$ cat config.mk
export PLATFORM = asap7
export DESIGN_NAME = regwrite_scoreboard_decoder_flat
export DESIGN_NICKNAME = d
export VERILOG_FILES = /design/src/rtl/regwrite_scoreboard_decoder_if.sv /design/src/rtl/regwrite_scoreboard_decoder.sv /design/src/flat_wrapper.sv
export SDC_FILE = /design/constraint.sdc
export NUM_CORES = 1
export LEC_CHECK = 0
export ABC_AREA = 1
export BUFFER_PORTS_ARGS = -buffer_cell BUFx2_ASAP7_75t_R
export CORE_MARGIN = 1.5
export CORE_UTILIZATION = 30
export CORNER = TC
export DETAILED_ROUTE_END_ITERATION = 8
export HOLD_SLACK_MARGIN = 2.0
export PLACE_DENSITY_LB_ADDON = 0.12
export SLEW_MARGIN = 40
export SYNTH_ARGS = -nofsm -noshare
export SYNTH_HDL_FRONTEND = slang
export SYNTH_SLANG_ARGS = --single-unit
$ cat constraint.sdc
# times in ps, capacitances in fF
create_clock -name clk -period 1040 [get_ports clk]
set_clock_uncertainty 20 [all_clocks]
set_input_delay 208 -clock clk [delete_from_list [all_inputs] [get_ports clk]]
set_output_delay 208 -clock clk [all_outputs]
set_load 1 [all_outputs]
$ cat src/rtl/regwrite_scoreboard_decoder_if.sv
// Bundle between decode/issue, writeback and the regwrite scoreboard decoder.
// master = pipeline side driving requests, slave = decoder/scoreboard.
interface regwrite_scoreboard_decoder_if #(
  parameter int ADDR_W   = 5,
  parameter int NUM_REGS = 2 ** ADDR_W
);
  logic                wb_en;
  logic [ADDR_W-1:0]   wb_addr;
  logic                issue_en;
  logic [ADDR_W-1:0]   issue_addr;
  logic                flush;
  logic [ADDR_W-1:0]   rs1_addr;
  logic [ADDR_W-1:0]   rs2_addr;
  logic [NUM_REGS-1:0] wr_onehot;
  logic                rs1_busy;
  logic                rs2_busy;
  logic [NUM_REGS-1:0] pending;
  logic [ADDR_W:0]     pending_cnt;

  modport master (
    output wb_en, wb_addr, issue_en, issue_addr, flush, rs1_addr, rs2_addr,
    input  wr_onehot, rs1_busy, rs2_busy, pending, pending_cnt
  );

  modport slave (
    input  wb_en, wb_addr, issue_en, issue_addr, flush, rs1_addr, rs2_addr,
    output wr_onehot, rs1_busy, rs2_busy, pending, pending_cnt
  );
endinterface

$ cat src/rtl/regwrite_scoreboard_decoder.sv
// Registered one-hot write-enable decoder plus per-register pending-write scoreboard.
// Optional macro WB_BYPASS_EN: a same-cycle writeback masks the source-busy flags.
module regwrite_scoreboard_decoder #(
  parameter int ADDR_W   = 5,
  parameter int NUM_REGS = 2 ** ADDR_W,
  parameter int ZERO_REG = 31
) (
  input logic clk,
  input logic reset,
  regwrite_scoreboard_decoder_if.slave bus
);

  logic [NUM_REGS-1:0] wr_onehot_reg;
  logic [NUM_REGS-1:0] wr_onehot_next;
  logic [NUM_REGS-1:0] pending_reg;
  logic [NUM_REGS-1:0] pending_next;
  logic [ADDR_W:0]     pending_cnt_reg;
  logic [ADDR_W:0]     pending_cnt_next;

  logic [NUM_REGS-1:0] set_vec;
  logic [NUM_REGS-1:0] clr_vec;
  logic [NUM_REGS-1:0] rs1_sel;
  logic [NUM_REGS-1:0] rs2_sel;

  // Address matches are built per register, so out-of-range addresses match nothing.
  for (genvar gi = 0; gi < NUM_REGS; gi++) begin : g_reg
    localparam bit IS_ZERO = (gi == ZERO_REG);
    localparam logic [ADDR_W-1:0] IDX = ADDR_W'(gi);

    assign set_vec[gi] = bus.issue_en && (bus.issue_addr == IDX) && !IS_ZERO;
    assign clr_vec[gi] = bus.wb_en && (bus.wb_addr == IDX);
    assign wr_onehot_next[gi] = clr_vec[gi] && !IS_ZERO;
    assign rs1_sel[gi] = (bus.rs1_addr == IDX) && !IS_ZERO;
    assign rs2_sel[gi] = (bus.rs2_addr == IDX) && !IS_ZERO;

    // Set beats clear: the newly issued producer is still outstanding.
    assign pending_next[gi] = bus.flush ? set_vec[gi]
                                        : (set_vec[gi] | (pending_reg[gi] & ~clr_vec[gi]));
  end

  always_comb begin
    pending_cnt_next = '0;
    for (int i = 0; i < NUM_REGS; i++) begin
      pending_cnt_next = pending_cnt_next + (ADDR_W + 1)'(pending_next[i]);
    end
  end

  always_ff @(posedge clk or negedge reset) begin
    if (!reset) begin
      wr_onehot_reg   <= '0;
      pending_reg     <= '0;
      pending_cnt_reg <= '0;
    end else begin
      wr_onehot_reg   <= wr_onehot_next;
      pending_reg     <= pending_next;
      pending_cnt_reg <= pending_cnt_next;
    end
  end

  logic rs1_wb_hit;
  logic rs2_wb_hit;

`ifdef WB_BYPASS_EN
  // Register file writes before it reads, so a same-cycle writeback is already visible.
  assign rs1_wb_hit = bus.wb_en && (bus.wb_addr == bus.rs1_addr);
  assign rs2_wb_hit = bus.wb_en && (bus.wb_addr == bus.rs2_addr);
`else
  assign rs1_wb_hit = 1'b0;
  assign rs2_wb_hit = 1'b0;
`endif

  assign bus.rs1_busy    = (|(pending_reg & rs1_sel)) && !rs1_wb_hit;
  assign bus.rs2_busy    = (|(pending_reg & rs2_sel)) && !rs2_wb_hit;
  assign bus.wr_onehot   = wr_onehot_reg;
  assign bus.pending     = pending_reg;
  assign bus.pending_cnt = pending_cnt_reg;

endmodule

$ cat src/flat_wrapper.sv
// flat-port wrapper written by rule: the top's interface ports become plain ports
module regwrite_scoreboard_decoder_flat 
#(
  parameter int ADDR_W   = 5,
  parameter int NUM_REGS = 2 ** ADDR_W,
  parameter int ZERO_REG = 31
)
  (clk, reset, bus_wb_en, bus_wb_addr, bus_issue_en, bus_issue_addr, bus_flush, bus_rs1_addr, bus_rs2_addr, bus_wr_onehot, bus_rs1_busy, bus_rs2_busy, bus_pending, bus_pending_cnt);
  regwrite_scoreboard_decoder_if #(.ADDR_W(ADDR_W), .NUM_REGS(NUM_REGS)) bus_i ();
  input logic clk;
  input logic reset;
  input wire logic [$bits(bus_i.wb_en)-1:0] bus_wb_en;
  input wire logic [$bits(bus_i.wb_addr)-1:0] bus_wb_addr;
  input wire logic [$bits(bus_i.issue_en)-1:0] bus_issue_en;
  input wire logic [$bits(bus_i.issue_addr)-1:0] bus_issue_addr;
  input wire logic [$bits(bus_i.flush)-1:0] bus_flush;
  input wire logic [$bits(bus_i.rs1_addr)-1:0] bus_rs1_addr;
  input wire logic [$bits(bus_i.rs2_addr)-1:0] bus_rs2_addr;
  output wire logic [$bits(bus_i.wr_onehot)-1:0] bus_wr_onehot;
  output wire logic [$bits(bus_i.rs1_busy)-1:0] bus_rs1_busy;
  output wire logic [$bits(bus_i.rs2_busy)-1:0] bus_rs2_busy;
  output wire logic [$bits(bus_i.pending)-1:0] bus_pending;
  output wire logic [$bits(bus_i.pending_cnt)-1:0] bus_pending_cnt;
  assign bus_i.wb_en = bus_wb_en;
  assign bus_i.wb_addr = bus_wb_addr;
  assign bus_i.issue_en = bus_issue_en;
  assign bus_i.issue_addr = bus_issue_addr;
  assign bus_i.flush = bus_flush;
  assign bus_i.rs1_addr = bus_rs1_addr;
  assign bus_i.rs2_addr = bus_rs2_addr;
  assign bus_wr_onehot = bus_i.wr_onehot;
  assign bus_rs1_busy = bus_i.rs1_busy;
  assign bus_rs2_busy = bus_i.rs2_busy;
  assign bus_pending = bus_i.pending;
  assign bus_pending_cnt = bus_i.pending_cnt;
  regwrite_scoreboard_decoder #(.ADDR_W(ADDR_W), .NUM_REGS(NUM_REGS), .ZERO_REG(ZERO_REG)) u_core (.clk(clk), .reset(reset), .bus(bus_i));
endmodule
==> implementation parameters, run 1 <==
Parameter                              Value

Global route
  Global-route congestion overflow total    0
  GRT Overall Usage    0.0730
  Maximum number of pins on one net before global-route repair    70
  Wire length of the first global-routing pass    2900 um
  Number of global-route vias before repair    4799

Critical path
  Startpoint of the most critical register-to-register path    u_core.bus.pending[7]
  Arrival time of data at the critical path endpoint    947 ps
  Dominant delay contributor by cell family on the critical path    adder cells
  Crit path buffers/inverters    9
  Cell-by-cell trace of the critical path    BUFx2, INVx1, NOR2x1, INVx2, OR3x1, AO32x1, FAx1, INVx1, FAx1, INVx1, FAx1, INVx1, FAx1, INVx1, FAx1, INVx1, FAx1, INVx1, FAx1, MAJx2, MAJx2, XOR2x2
  Endpoint required time on the critical path    1067 ps
  Category of the worst setup path launch point    input pin
  Setup Crit Path Kind    input pin to flip-flop
  Setup slack on the worst flop-to-flop path    259 ps
  Worst setup EP type    flip-flop
  Top fanout value on the critical path    16
  Delay of the slowest cell on the worst path    71 ps
  CP startpoint    bus_wb_en
  Cell with the largest stage delay on the worst path    FAx1

STA
  FMAX    1090 MHz
  Tightest slew margin relative to the limit    0.661
  Post-route minimum period    921 ps
  TNS Setup    0 ps
  Setup repair after global routing missed its margin    no
  Post-layout worst setup margin    119 ps
  Final number of hold-violating endpoints    0
  Post-Route Hold Slack    62.6 ps
  Slew @ Worst Pin    109 ps
  Setup violators final    0
  Number of max-slew violations in the final report    0
  Fraction of the cycle the final worst path needs    0.885

Power
  Power per cell area    1680 mW/mm^2
  Net Sw Power    57.9 uW
  Part of the total power dissipated in sequential elements    0.346
  Sw Share    0.413
  Static power due to leakage    0.0592 uW
  Gate power share    0.269
  Share of power burned in the clock network    0.385
  Internal power consumption    82.0 uW
  VDD IR-drop max    0.000720 V

Outcome
  Outcome    completed

Drt
  Via count    5143
  Routed Wire Length    1960 um
  Number of DRC violations after detailed-routing iteration 0    134
  Number of iterations in the first detailed-routing pass    3
  Routed len/inst    2.44 um
  Antenna Violating Nets Remaining    0
  Avg Vias per Cell    6.39
  DRC    0

Synthesis
  Share of synthesized cell area in full adder, half adder and majority cells    0.0782
  Count of unique library cells instantiated by Yosys    33
  Post-synthesis simple-gate area fraction    0.334
  Top flip-flop cell by instance count after synthesis    DFFASRHQNx1
  YS warnings    1
  Compound-gate portion of the synthesized area    0.0655
  Portion of the post-synthesis area used by sequential elements    0.381
  Total standard cell area after synthesis    68.6 sq um
  Number of synthesized register bits    69
  Gate Count Post-Synth    524
  Proportion of synthesized flip-flops having asynchronous set or reset    1.00
  Combinational family with the most area after synthesis    simple AND/OR/NAND/NOR gates
  Avg Inst Size Synth    0.131 sq um
  Xor-xnor portion of the synthesized cell area    0.0189

Finish
  # diodes    0
  Final Util    0.372
  Net count reported at finish    740
  Synthesis-to-finish area growth    21.5%
  Fill cell instance count of the final layout    1182
  Filler-free cell count of the finished design    805
  Share of cells above drive strength 1    0.250
  Flip-flop count of the largest register, all copies and words added    32

Placement
  Post-Place Setup Slack    50.8 ps
  HPWL after detailed placement    1600 um
  Final weighted congestion of routability-driven global placement    0.600
  IO Port Bufs    95
  # placed instances    787

Worst hold path
  Worst hold path startpoint    u_core.bus.pending[31]
  Hold Path Class    flip-flop to flip-flop

Clock network
  Clock Path Buffers    2
  CTS clock-pin slew for the worst setup and hold paths    25 ps
  Post CTS Setup Buffer Count    0
  Maximum level of the CTS H-tree    3
  Clock latency of the later-clocked register in the worst-skew pair    64 ps
  TritonCTS clock tree    built
  Number of sinks on the clock net    69
  Total CTS buffers    9
  Root buf cell    BUFx4
  Hold buffers post-CTS    0
  Post-cts sizing count    0

Floorplanning
  Area of the core    224 sq um
  Die area    328 sq um
  Number of primary I/O pins    97
  Standard-cell row count    55
  Die boundary width    18.1 um
  Starting Density    0.306
  Die Span Y    18.1 um

Run
  Number of max-capacitance violations reported    0
## routing by layer
| metal | track usage | vias up | wire, um |
|---|---|---|---|
| M7 | 0 | - | 0 |
| M6 | 0 | 0 | 0 |
| M5 | 0.0176 | 0 | 62 |
| M4 | 0.0266 | 65 | 196 |
| M3 | 0.147 | 362 | 953 |
| M2 | 0.165 | 2901 | 749 |
| M1 | - | 1815 | - |
## final timing paths
check | endpoint | cells past startpoint
worst max register to register | u_core.bus.pending_cnt[4] | 19
worst min-delay path | u_core.bus.pending[31] | 2
worst min register to register | u_core.bus.pending[31] | 2
worst max-delay path | u_core.bus.pending_cnt[4] | 22
min in group asynchronous | u_core.bus.wr_onehot[2] | 2
max in group asynchronous | u_core.bus.pending[12] | 3
## cells in the final DEF (no fill, tap or decap), types with 25 or more instances in the layout
cell         Yosys  final
TIEHIx1          1     69
INVx1          143    143
OR3x1           32     32
AND3x1          26     26
DFFASRHQNx1     69     69
FAx1            25     25
NAND2x1         42     42
AO32x1          27     27
NOR2x1          32     32
BUFx2            9     95
NAND3x1         43     43
## area by class of cell
cell class,instances,area [sq um],share of cell area
Timing Repair Buffer,99,7.76,0.0931
Tap cell,110,3.21,0.0385
Inverter,158,7.20,0.0864
Clock inverter,6,0.744,0.00892
Tie cell,70,3.06,0.0367
Sequential cell,69,26.2,0.314
Clock buffer,10,1.12,0.0135
Multi-Input combinational cell,283,34.1,0.409
## logic make-up (layout without fill, tap and decap cells)
logic type	after synthesis	after routing
buffers and inverters	170	273
other	2	70
AND/OR/NAND/NOR	210	210
XOR/XNOR	8	8
flip-flops	69	69
adder cells (fa/ha/maj)	27	27
AO/OA/AOI/OAI	38	38
## stage by stage
step / area [sq um] / power [uW]
global placement: 80.8 / 86.8
CTS: 82.7 / 140
floorplan: 71.5 / 76.3
detailed placement: 80.8 / 87.0
global route: 83.3 / 146
finish: 83.3 / 140
## worst register-to-register path, delay by kind of cell, from the launching register on
kind | cells | stage delay [ps]
xor+xnor | 1 | 33
flops | 1 | 57
buf+inv | 6 | 130
simple gates | 1 | 25
fa+ha+maj | 9 | 426
compound gates | 2 | 76
## power by group through the flow
stage	Combinational, uW	Sequential [uW]	Clock, uW
detailed placement	37.1	49.9	0
CTS	37.2	48.4	54.9
finish	37.6	48.4	53.9
floorplan	26.6	49.8	0
global placement	37.0	49.9	0
global route	39.9	48.4	57.6
## cell usage after synthesis (all sizes together) (2+ instances only)
library cell,n,area (sq um)
DFFASRHQN,69,26.2
OAI21,2,0.233
MAJ,2,0.262
AND3,27,2.48
OR3,32,2.80
INV,158,7.20
NOR3,2,0.321
BUF,12,1.04
NOR2,46,4.84
FA,25,5.10
XOR2,7,1.14
AOI21,4,0.467
AND2,15,1.49
AO32,27,3.15
NAND3,43,6.90
AOI22,2,0.292
NAND2,45,4.11
No activity file was read; power rests on OpenSTA's default activity.
==> run 2: changes to the inputs <==
--- a/config.mk
+++ b/config.mk
@@ -7,13 +7,14 @@
 export LEC_CHECK = 0
 export ABC_AREA = 1
 export BUFFER_PORTS_ARGS = -buffer_cell BUFx2_ASAP7_75t_R
+export CELL_PAD_IN_SITES_DETAIL_PLACEMENT = 1
+export CELL_PAD_IN_SITES_GLOBAL_PLACEMENT = 2
 export CORE_MARGIN = 1.5
 export CORE_UTILIZATION = 30
 export CORNER = TC
 export DETAILED_ROUTE_END_ITERATION = 8
 export HOLD_SLACK_MARGIN = 2.0
 export PLACE_DENSITY_LB_ADDON = 0.12
-export SLEW_MARGIN = 40
 export SYNTH_ARGS = -nofsm -noshare
 export SYNTH_HDL_FRONTEND = slang
 export SYNTH_SLANG_ARGS = --single-unit
==> implementation parameters, run 2 (synthesis gave the netlist of run 1 again) <==
Parameter                              Value

STA
  Post-Route Hold Slack    56.7 ps (was 62.6 ps)
  FMAX    1080 MHz (was 1090 MHz)
  Number of max-slew violations in the final report    0 (unchanged)
  TNS Setup    0 ps (unchanged)
  Tightest slew margin relative to the limit    0.293 (was 0.661)
  Setup repair after global routing missed its margin    no (unchanged)
  Post-route minimum period    924 ps (was 921 ps)
  Slew @ Worst Pin    226 ps (was 109 ps)
  Fraction of the cycle the final worst path needs    0.889 (was 0.885)
  Final number of hold-violating endpoints    0 (unchanged)
  Setup violators final    0 (unchanged)

Placement
  Final weighted congestion of routability-driven global placement    0.582 (was 0.600)
  HPWL after detailed placement    1720 um (was 1600 um)
  Placement-stage cell area    80.9 sq um (was 80.8 sq um)
  IO Port Bufs    95 (unchanged)

Drt
  Antenna Violating Nets Remaining    0 (unchanged)
  Post-route M2 wirelength    817 um (was 749 um)
  Number of DRC violations after detailed-routing iteration 0    122 (was 134)
  Routed len/inst    2.58 um (was 2.44 um)
  Number of iterations in the first detailed-routing pass    2 (was 3)
  Routed M4 length    157 um (was 196 um)
  DRC    0 (unchanged)
  Avg Vias per Cell    6.43 (was 6.39)
  Via count    5172 (was 5143)
  M3 wire length    1040 um (was 953 um)
  Routed Wire Length    2080 um (was 1960 um)

Finish
  Net count reported at finish    739 (was 740)
  Synthesis-to-finish area growth    21.0% (was 21.5%)
  Final design instance area without fill    82.9 sq um (was 83.3 sq um)
  # diodes    0 (unchanged)
  Fill cell instance count of the final layout    1404 (was 1182)
  Most used cells in the layout excluding fill and tap cells    INVx1, BUFx2, DFFASRHQNx1, TIEHIx1, NAND3x1 (unchanged)
  Share of cells above drive strength 1    0.249 (was 0.250)
  Most common library cell in the layout ignoring fill and taps    INVx1 (unchanged)
  Flip-flop count of the largest register, all copies and words added    32 (unchanged)

Floorplanning
  Number of primary I/O pins    97 (unchanged)
  Starting Density    0.306 (unchanged)
  Standard-cell row count    55 (unchanged)
  Die boundary width    18.1 um (unchanged)
  Area of the core    224 sq um (unchanged)
  Die Span Y    18.1 um (unchanged)
  Die area    328 sq um (unchanged)

Clock network
  Hold buffers post-CTS    0 (unchanged)
  Clock latency of the later-clocked register in the worst-skew pair    66 ps (was 64 ps)
  CTS clock-pin slew for the worst setup and hold paths    26 ps (was 25 ps)
  Root buf cell    BUFx4 (unchanged)
  Post CTS Setup Buffer Count    0 (unchanged)
  Clock Path Buffers    2 (unchanged)
  Number of sinks on the clock net    69 (unchanged)
  Maximum level of the CTS H-tree    3 (unchanged)
  TritonCTS clock tree    built (unchanged)
  Total CTS buffers    9 (unchanged)
  Post-cts sizing count    0 (unchanged)

Global route
  Global-route congestion overflow total    0 (unchanged)
  Maximum number of pins on one net before global-route repair    70 (unchanged)
  Number of global-route vias before repair    4897 (was 4799)
  Wire length of the first global-routing pass    3050 um (was 2900 um)
  GRT Overall Usage    0.0774 (was 0.0730)

Power
  Internal power consumption    78.5 uW (was 82.0 uW)
  Part of the total power dissipated in sequential elements    0.348 (was 0.346)
  Sw Share    0.434 (was 0.413)
  Share of power burned in the clock network    0.385 (about the same)
  Net Sw Power    60.3 uW (was 57.9 uW)
  Power per cell area    1680 mW/mm^2 (about the same)
  Gate power share    0.267 (was 0.269)
  Static power due to leakage    0.0582 uW (was 0.0592 uW)
  VDD IR-drop max    0.000520 V (was 0.000720 V)

Outcome
  Outcome    completed (unchanged)

Run
  Number of max-capacitance violations reported    0 (unchanged)

Critical path
  Top fanout value on the critical path    16 (unchanged)
  Setup Crit Path Kind    input pin to flip-flop (unchanged)
  Category of the worst setup path launch point    input pin (unchanged)
  Delay of the slowest cell on the worst path    70 ps (was 71 ps)
  Cell-by-cell trace of the critical path    BUFx2, INVx1, NOR2x1, INVx2, OR3x1, AO32x1, FAx1, INVx1, FAx1, INVx1, FAx1, INVx1, FAx1, INVx1, FAx1, INVx1, FAx1, INVx1, FAx1, MAJx2, MAJx2, XOR2x2 (unchanged)
  Cell with the largest stage delay on the worst path    FAx1 (unchanged)
  Endpoint required time on the critical path    1067 ps (about the same)
  Arrival time of data at the critical path endpoint    952 ps (was 947 ps)
  Worst setup EP type    flip-flop (unchanged)

Worst hold path
  Hold Path Class    flip-flop to flip-flop (unchanged)
-- run 2: worst max-delay path: cells and delay by family --
family                   cells  cell delay, ps
AO/OA/AOI/OAI                1              40
adder cells (fa/ha/maj)      9             426
AND/OR/NAND/NOR              2              59
XOR/XNOR                     1              32
buffers and inverters        9             180
-- run 2: cell type report --
type | count | area, sq um | area share
clock inverter | 7 | 1.12 | 0.0135
multi-input combinational | 283 | 34.1 | 0.411
timing repair buffer | 98 | 7.19 | 0.0867
sequential | 69 | 26.2 | 0.315
clock buffer | 9 | 0.919 | 0.0111
inverter | 158 | 7.20 | 0.0868
tie | 70 | 3.06 | 0.0369
tap | 110 | 3.21 | 0.0387
-- run 2: final timing paths --
path | startpoint | end | slack (ps) | cells past startpoint
setup reg to reg | u_core.bus.pending[7] | u_core.bus.pending_cnt[4] | 262 | 18
min in group asynchronous | reset | u_core.bus.wr_onehot[0] | 165 | 2
hold / removal | u_core.bus.pending[31] | u_core.bus.pending[31] | 57 | 2
max in group asynchronous | reset | u_core.bus.pending[20] | 776 | 2
setup / recovery | bus_wb_en | u_core.bus.pending_cnt[4] | 116 | 22
hold reg to reg | u_core.bus.pending[31] | u_core.bus.pending[31] | 57 | 2
-- run 2: stage by stage --
step | util | setup slack (ps) | power (uW) | cells
4_1_cts | 0.371 | 111 | 140 | 804
3_3_place_gp | 0.362 | 60.7 | 87.1 | 788
2_1_floorplan | - | 103 | 76.3 | 592
6_report | 0.371 | 116 | 139 | 804
5_1_grt | 0.371 | 80.3 | 145 | 804
3_5_place_dp | 0.362 | 43.7 | 87.2 | 788
-- run 2: routing by layer --
layer | vias to the layer above | track usage | share of wire
M1 | 1814 | - | -
M2 | 3011 | 0.174 | 0.39
M3 | 282 | 0.160 | 0.50
M4 | 65 | 0.0233 | 0.076
M5 | 0 | 0.0195 | 0.030
M6 | 0 | 0 | 0
M7 | - | 0 | 0
-- run 2: power groups by stage --
stage	logic [uW]	registers [uW]	clock network, uW
2_1_floorplan	26.6	49.8	0
3_3_place_gp	37.2	49.9	0
3_5_place_dp	37.3	49.9	0
4_1_cts	37.4	48.4	54.5
5_1_grt	39.4	48.5	57.5
6_report	37.1	48.3	53.5
==> run 3: changes to the inputs <==
--- a/config.mk
+++ b/config.mk
@@ -13,8 +13,10 @@
 export CORE_UTILIZATION = 30
 export CORNER = TC
 export DETAILED_ROUTE_END_ITERATION = 8
-export HOLD_SLACK_MARGIN = 2.0
+export HOLD_SLACK_MARGIN = 8.0
 export PLACE_DENSITY_LB_ADDON = 0.12
+export RECOVER_POWER = 25
+export SLEW_MARGIN = 5
 export SYNTH_ARGS = -nofsm -noshare
 export SYNTH_HDL_FRONTEND = slang
 export SYNTH_SLANG_ARGS = --single-unit
==> implementation parameters, run 3 (synthesis gave the netlist of run 1 again) <==
Parameter                              Value

Critical path
  Top fanout value on the critical path    16 (unchanged)
  Crit Reg-Reg Endpoint    u_core.bus.pending_cnt[4] (unchanged)
  Depth of the worst register-to-register path    18 (unchanged)
  Startpoint of the most critical register-to-register path    u_core.bus.pending[7] (unchanged)
  Arrival time of data at the critical path endpoint    952 ps (about the same)
  Endpoint required time on the critical path    1067 ps (about the same)
  Worst setup EP type    flip-flop (unchanged)
  Setup Crit Path Kind    input pin to flip-flop (unchanged)
  Setup slack on the worst flop-to-flop path    262 ps (about the same)
  Category of the worst setup path launch point    input pin (unchanged)

Worst hold path
  Worst hold stages    2 (unchanged)
  Hold Path Class    flip-flop to flip-flop (unchanged)
  End point of the worst hold path    u_core.bus.pending[31] (unchanged)
  Worst hold path startpoint    u_core.bus.pending[31] (unchanged)

STA
  TNS Setup    0 ps (unchanged)
  FMAX    1080 MHz (unchanged)
  Post-route minimum period    924 ps (unchanged)
  Slew @ Worst Pin    317 ps (was 226 ps)
  Fraction of the cycle the final worst path needs    0.889 (unchanged)
  Final number of hold-violating endpoints    0 (unchanged)
  Tightest slew margin relative to the limit    0.00855 (was 0.293)
  Setup violators final    0 (unchanged)
  Setup repair after global routing missed its margin    no (unchanged)
  Number of max-slew violations in the final report    0 (unchanged)

Run
  Number of max-capacitance violations reported    0 (unchanged)

Clock network
  Post CTS Setup Buffer Count    0 (unchanged)
  Number of sinks on the clock net    69 (unchanged)
  Post-cts sizing count    0 (unchanged)
  CTS clock-pin slew for the worst setup and hold paths    26 ps (about the same)
  Root buf cell    BUFx4 (unchanged)
  Clock Path Buffers    2 (unchanged)
  Clock latency of the later-clocked register in the worst-skew pair    66 ps (about the same)
  Hold buffers post-CTS    0 (unchanged)
  Maximum level of the CTS H-tree    3 (unchanged)
  Total CTS buffers    9 (unchanged)
  TritonCTS clock tree    built (unchanged)

Drt
  Routed len/inst    2.58 um (about the same)
  M3 wire length    1040 um (about the same)
  Post-route M2 wirelength    816 um (was 817 um)
  Routed Wire Length    2080 um (about the same)
  Via count    5169 (was 5172)
  Number of DRC violations after detailed-routing iteration 0    122 (unchanged)
  Avg Vias per Cell    6.43 (about the same)
  Number of iterations in the first detailed-routing pass    2 (unchanged)
  DRC    0 (unchanged)
  Antenna Violating Nets Remaining    0 (unchanged)
  Routed M4 length    157 um (unchanged)

Finish
  Net count reported at finish    739 (unchanged)
  Filler-free cell count of the finished design    804 (unchanged)
  Share of cells above drive strength 1    0.249 (unchanged)
  Most common library cell in the layout ignoring fill and taps    INVx1 (unchanged)
  Most used cells in the layout excluding fill and tap cells    INVx1, BUFx2, DFFASRHQNx1, TIEHIx1, NAND3x1 (unchanged)
  Fill cell instance count of the final layout    1405 (was 1404)
  Final design instance area without fill    82.9 sq um (about the same)
  Final Util    0.371 (about the same)
  Flip-flop count of the largest register, all copies and words added    32 (unchanged)
  Synthesis-to-finish area growth    20.9% (was 21.0%)
  # diodes    0 (unchanged)

Power
  Power per cell area    1680 mW/mm^2 (about the same)
  Total power consumption of the routed design    139 uW (about the same)
  VDD IR-drop max    0.000520 V (about the same)
  Static power due to leakage    0.0582 uW (about the same)

Placement
  IO Port Bufs    95 (unchanged)
  # placed instances    788 (unchanged)
  HPWL after detailed placement    1720 um (unchanged)
  Placement-stage cell area    80.9 sq um (unchanged)
  Final weighted congestion of routability-driven global placement    0.582 (unchanged)

Global route
  Global-route congestion overflow total    0 (unchanged)
  GRT Overall Usage    0.0774 (unchanged)
  Maximum number of pins on one net before global-route repair    70 (unchanged)
  Wire length of the first global-routing pass    3050 um (unchanged)
  Number of global-route vias before repair    4897 (unchanged)

Floorplanning
  Standard-cell row count    55 (unchanged)
  Die Span Y    18.1 um (unchanged)
  Die boundary width    18.1 um (unchanged)
  Starting Density    0.306 (unchanged)
  Number of primary I/O pins    97 (unchanged)
  Area of the core    224 sq um (unchanged)
  Die area    328 sq um (unchanged)

Outcome
  Outcome    completed (unchanged)
run 3: cell count changes in the layout (fill, tap and decap cells not counted):
cell | before | now
BUFx3 | 3 | 2
BUFx2 | 95 | 96
run 3: worst max-delay path: stages:
cell and delay (ps):
BUFx2 17, INVx1 10, NOR2x1 18, INVx2 30, OR3x1 41, AO32x1 40
FAx1 67, INVx1 20, FAx1 58, INVx1 23, FAx1 28, INVx1 20
FAx1 70, INVx1 21, FAx1 39, INVx1 20, FAx1 66, INVx1 20
FAx1 32, MAJx2 36, MAJx2 29, XOR2x2 32
run 3: layer usage:
layer / share of wire / track usage
M2: 0.39 / 0.174
M3: 0.50 / 0.160
M4: 0.076 / 0.0233
M5: 0.030 / 0.0195
M6: 0 / 0
M7: 0 / 0
run 3: power by group:
| part | total [uW] | leakage (uW) | switching, uW | internal [uW] |
|---|---|---|---|---|
| Clock | 53.5 | 0.00193 | 33.8 | 19.7 |
| Combinational | 37.1 | 0.0464 | 25.8 | 11.3 |
| Sequential | 48.3 | 0.00984 | 0.795 | 47.5 |
| Total | 139 | 0.0582 | 60.3 | 78.5 |
run 3: area by class of cell:
type	count	area (sq um)	share of cell area
multi-input cells	283	34.1	0.411
repair buffers	98	7.17	0.0865
well taps	110	3.21	0.0387
flip-flops and latches	69	26.2	0.315
tie cells	70	3.06	0.0369
clock inverters	7	1.12	0.0135
inverters	158	7.20	0.0868
clock buffers	9	0.919	0.0111
run 3: how the worst max path moves through the flow:
stage,start,end,slack [ps],cells past startpoint
finish,bus_wb_en,u_core.bus.pending_cnt[4],116,22
global route,bus_wb_en,u_core.bus.pending_cnt[4],80,22
CTS,bus_wb_en,u_core.bus.pending_cnt[4],111,22
detailed placement,bus_wb_en,u_core.bus.pending_cnt[4],44,22
global placement,bus_wb_en,u_core.bus.pending_cnt[4],61,22
floorplan,bus_wb_en,u_core.bus.pending_cnt[4],103,22
run 3: metrics by stage:
stage	hold slack (ps)	setup slack, ps
2_1_floorplan	53.0	103
3_3_place_gp	58.7	60.7
3_5_place_dp	58.5	43.7
4_1_cts	58.7	111
5_1_grt	61.8	80.3
6_report	56.7	116
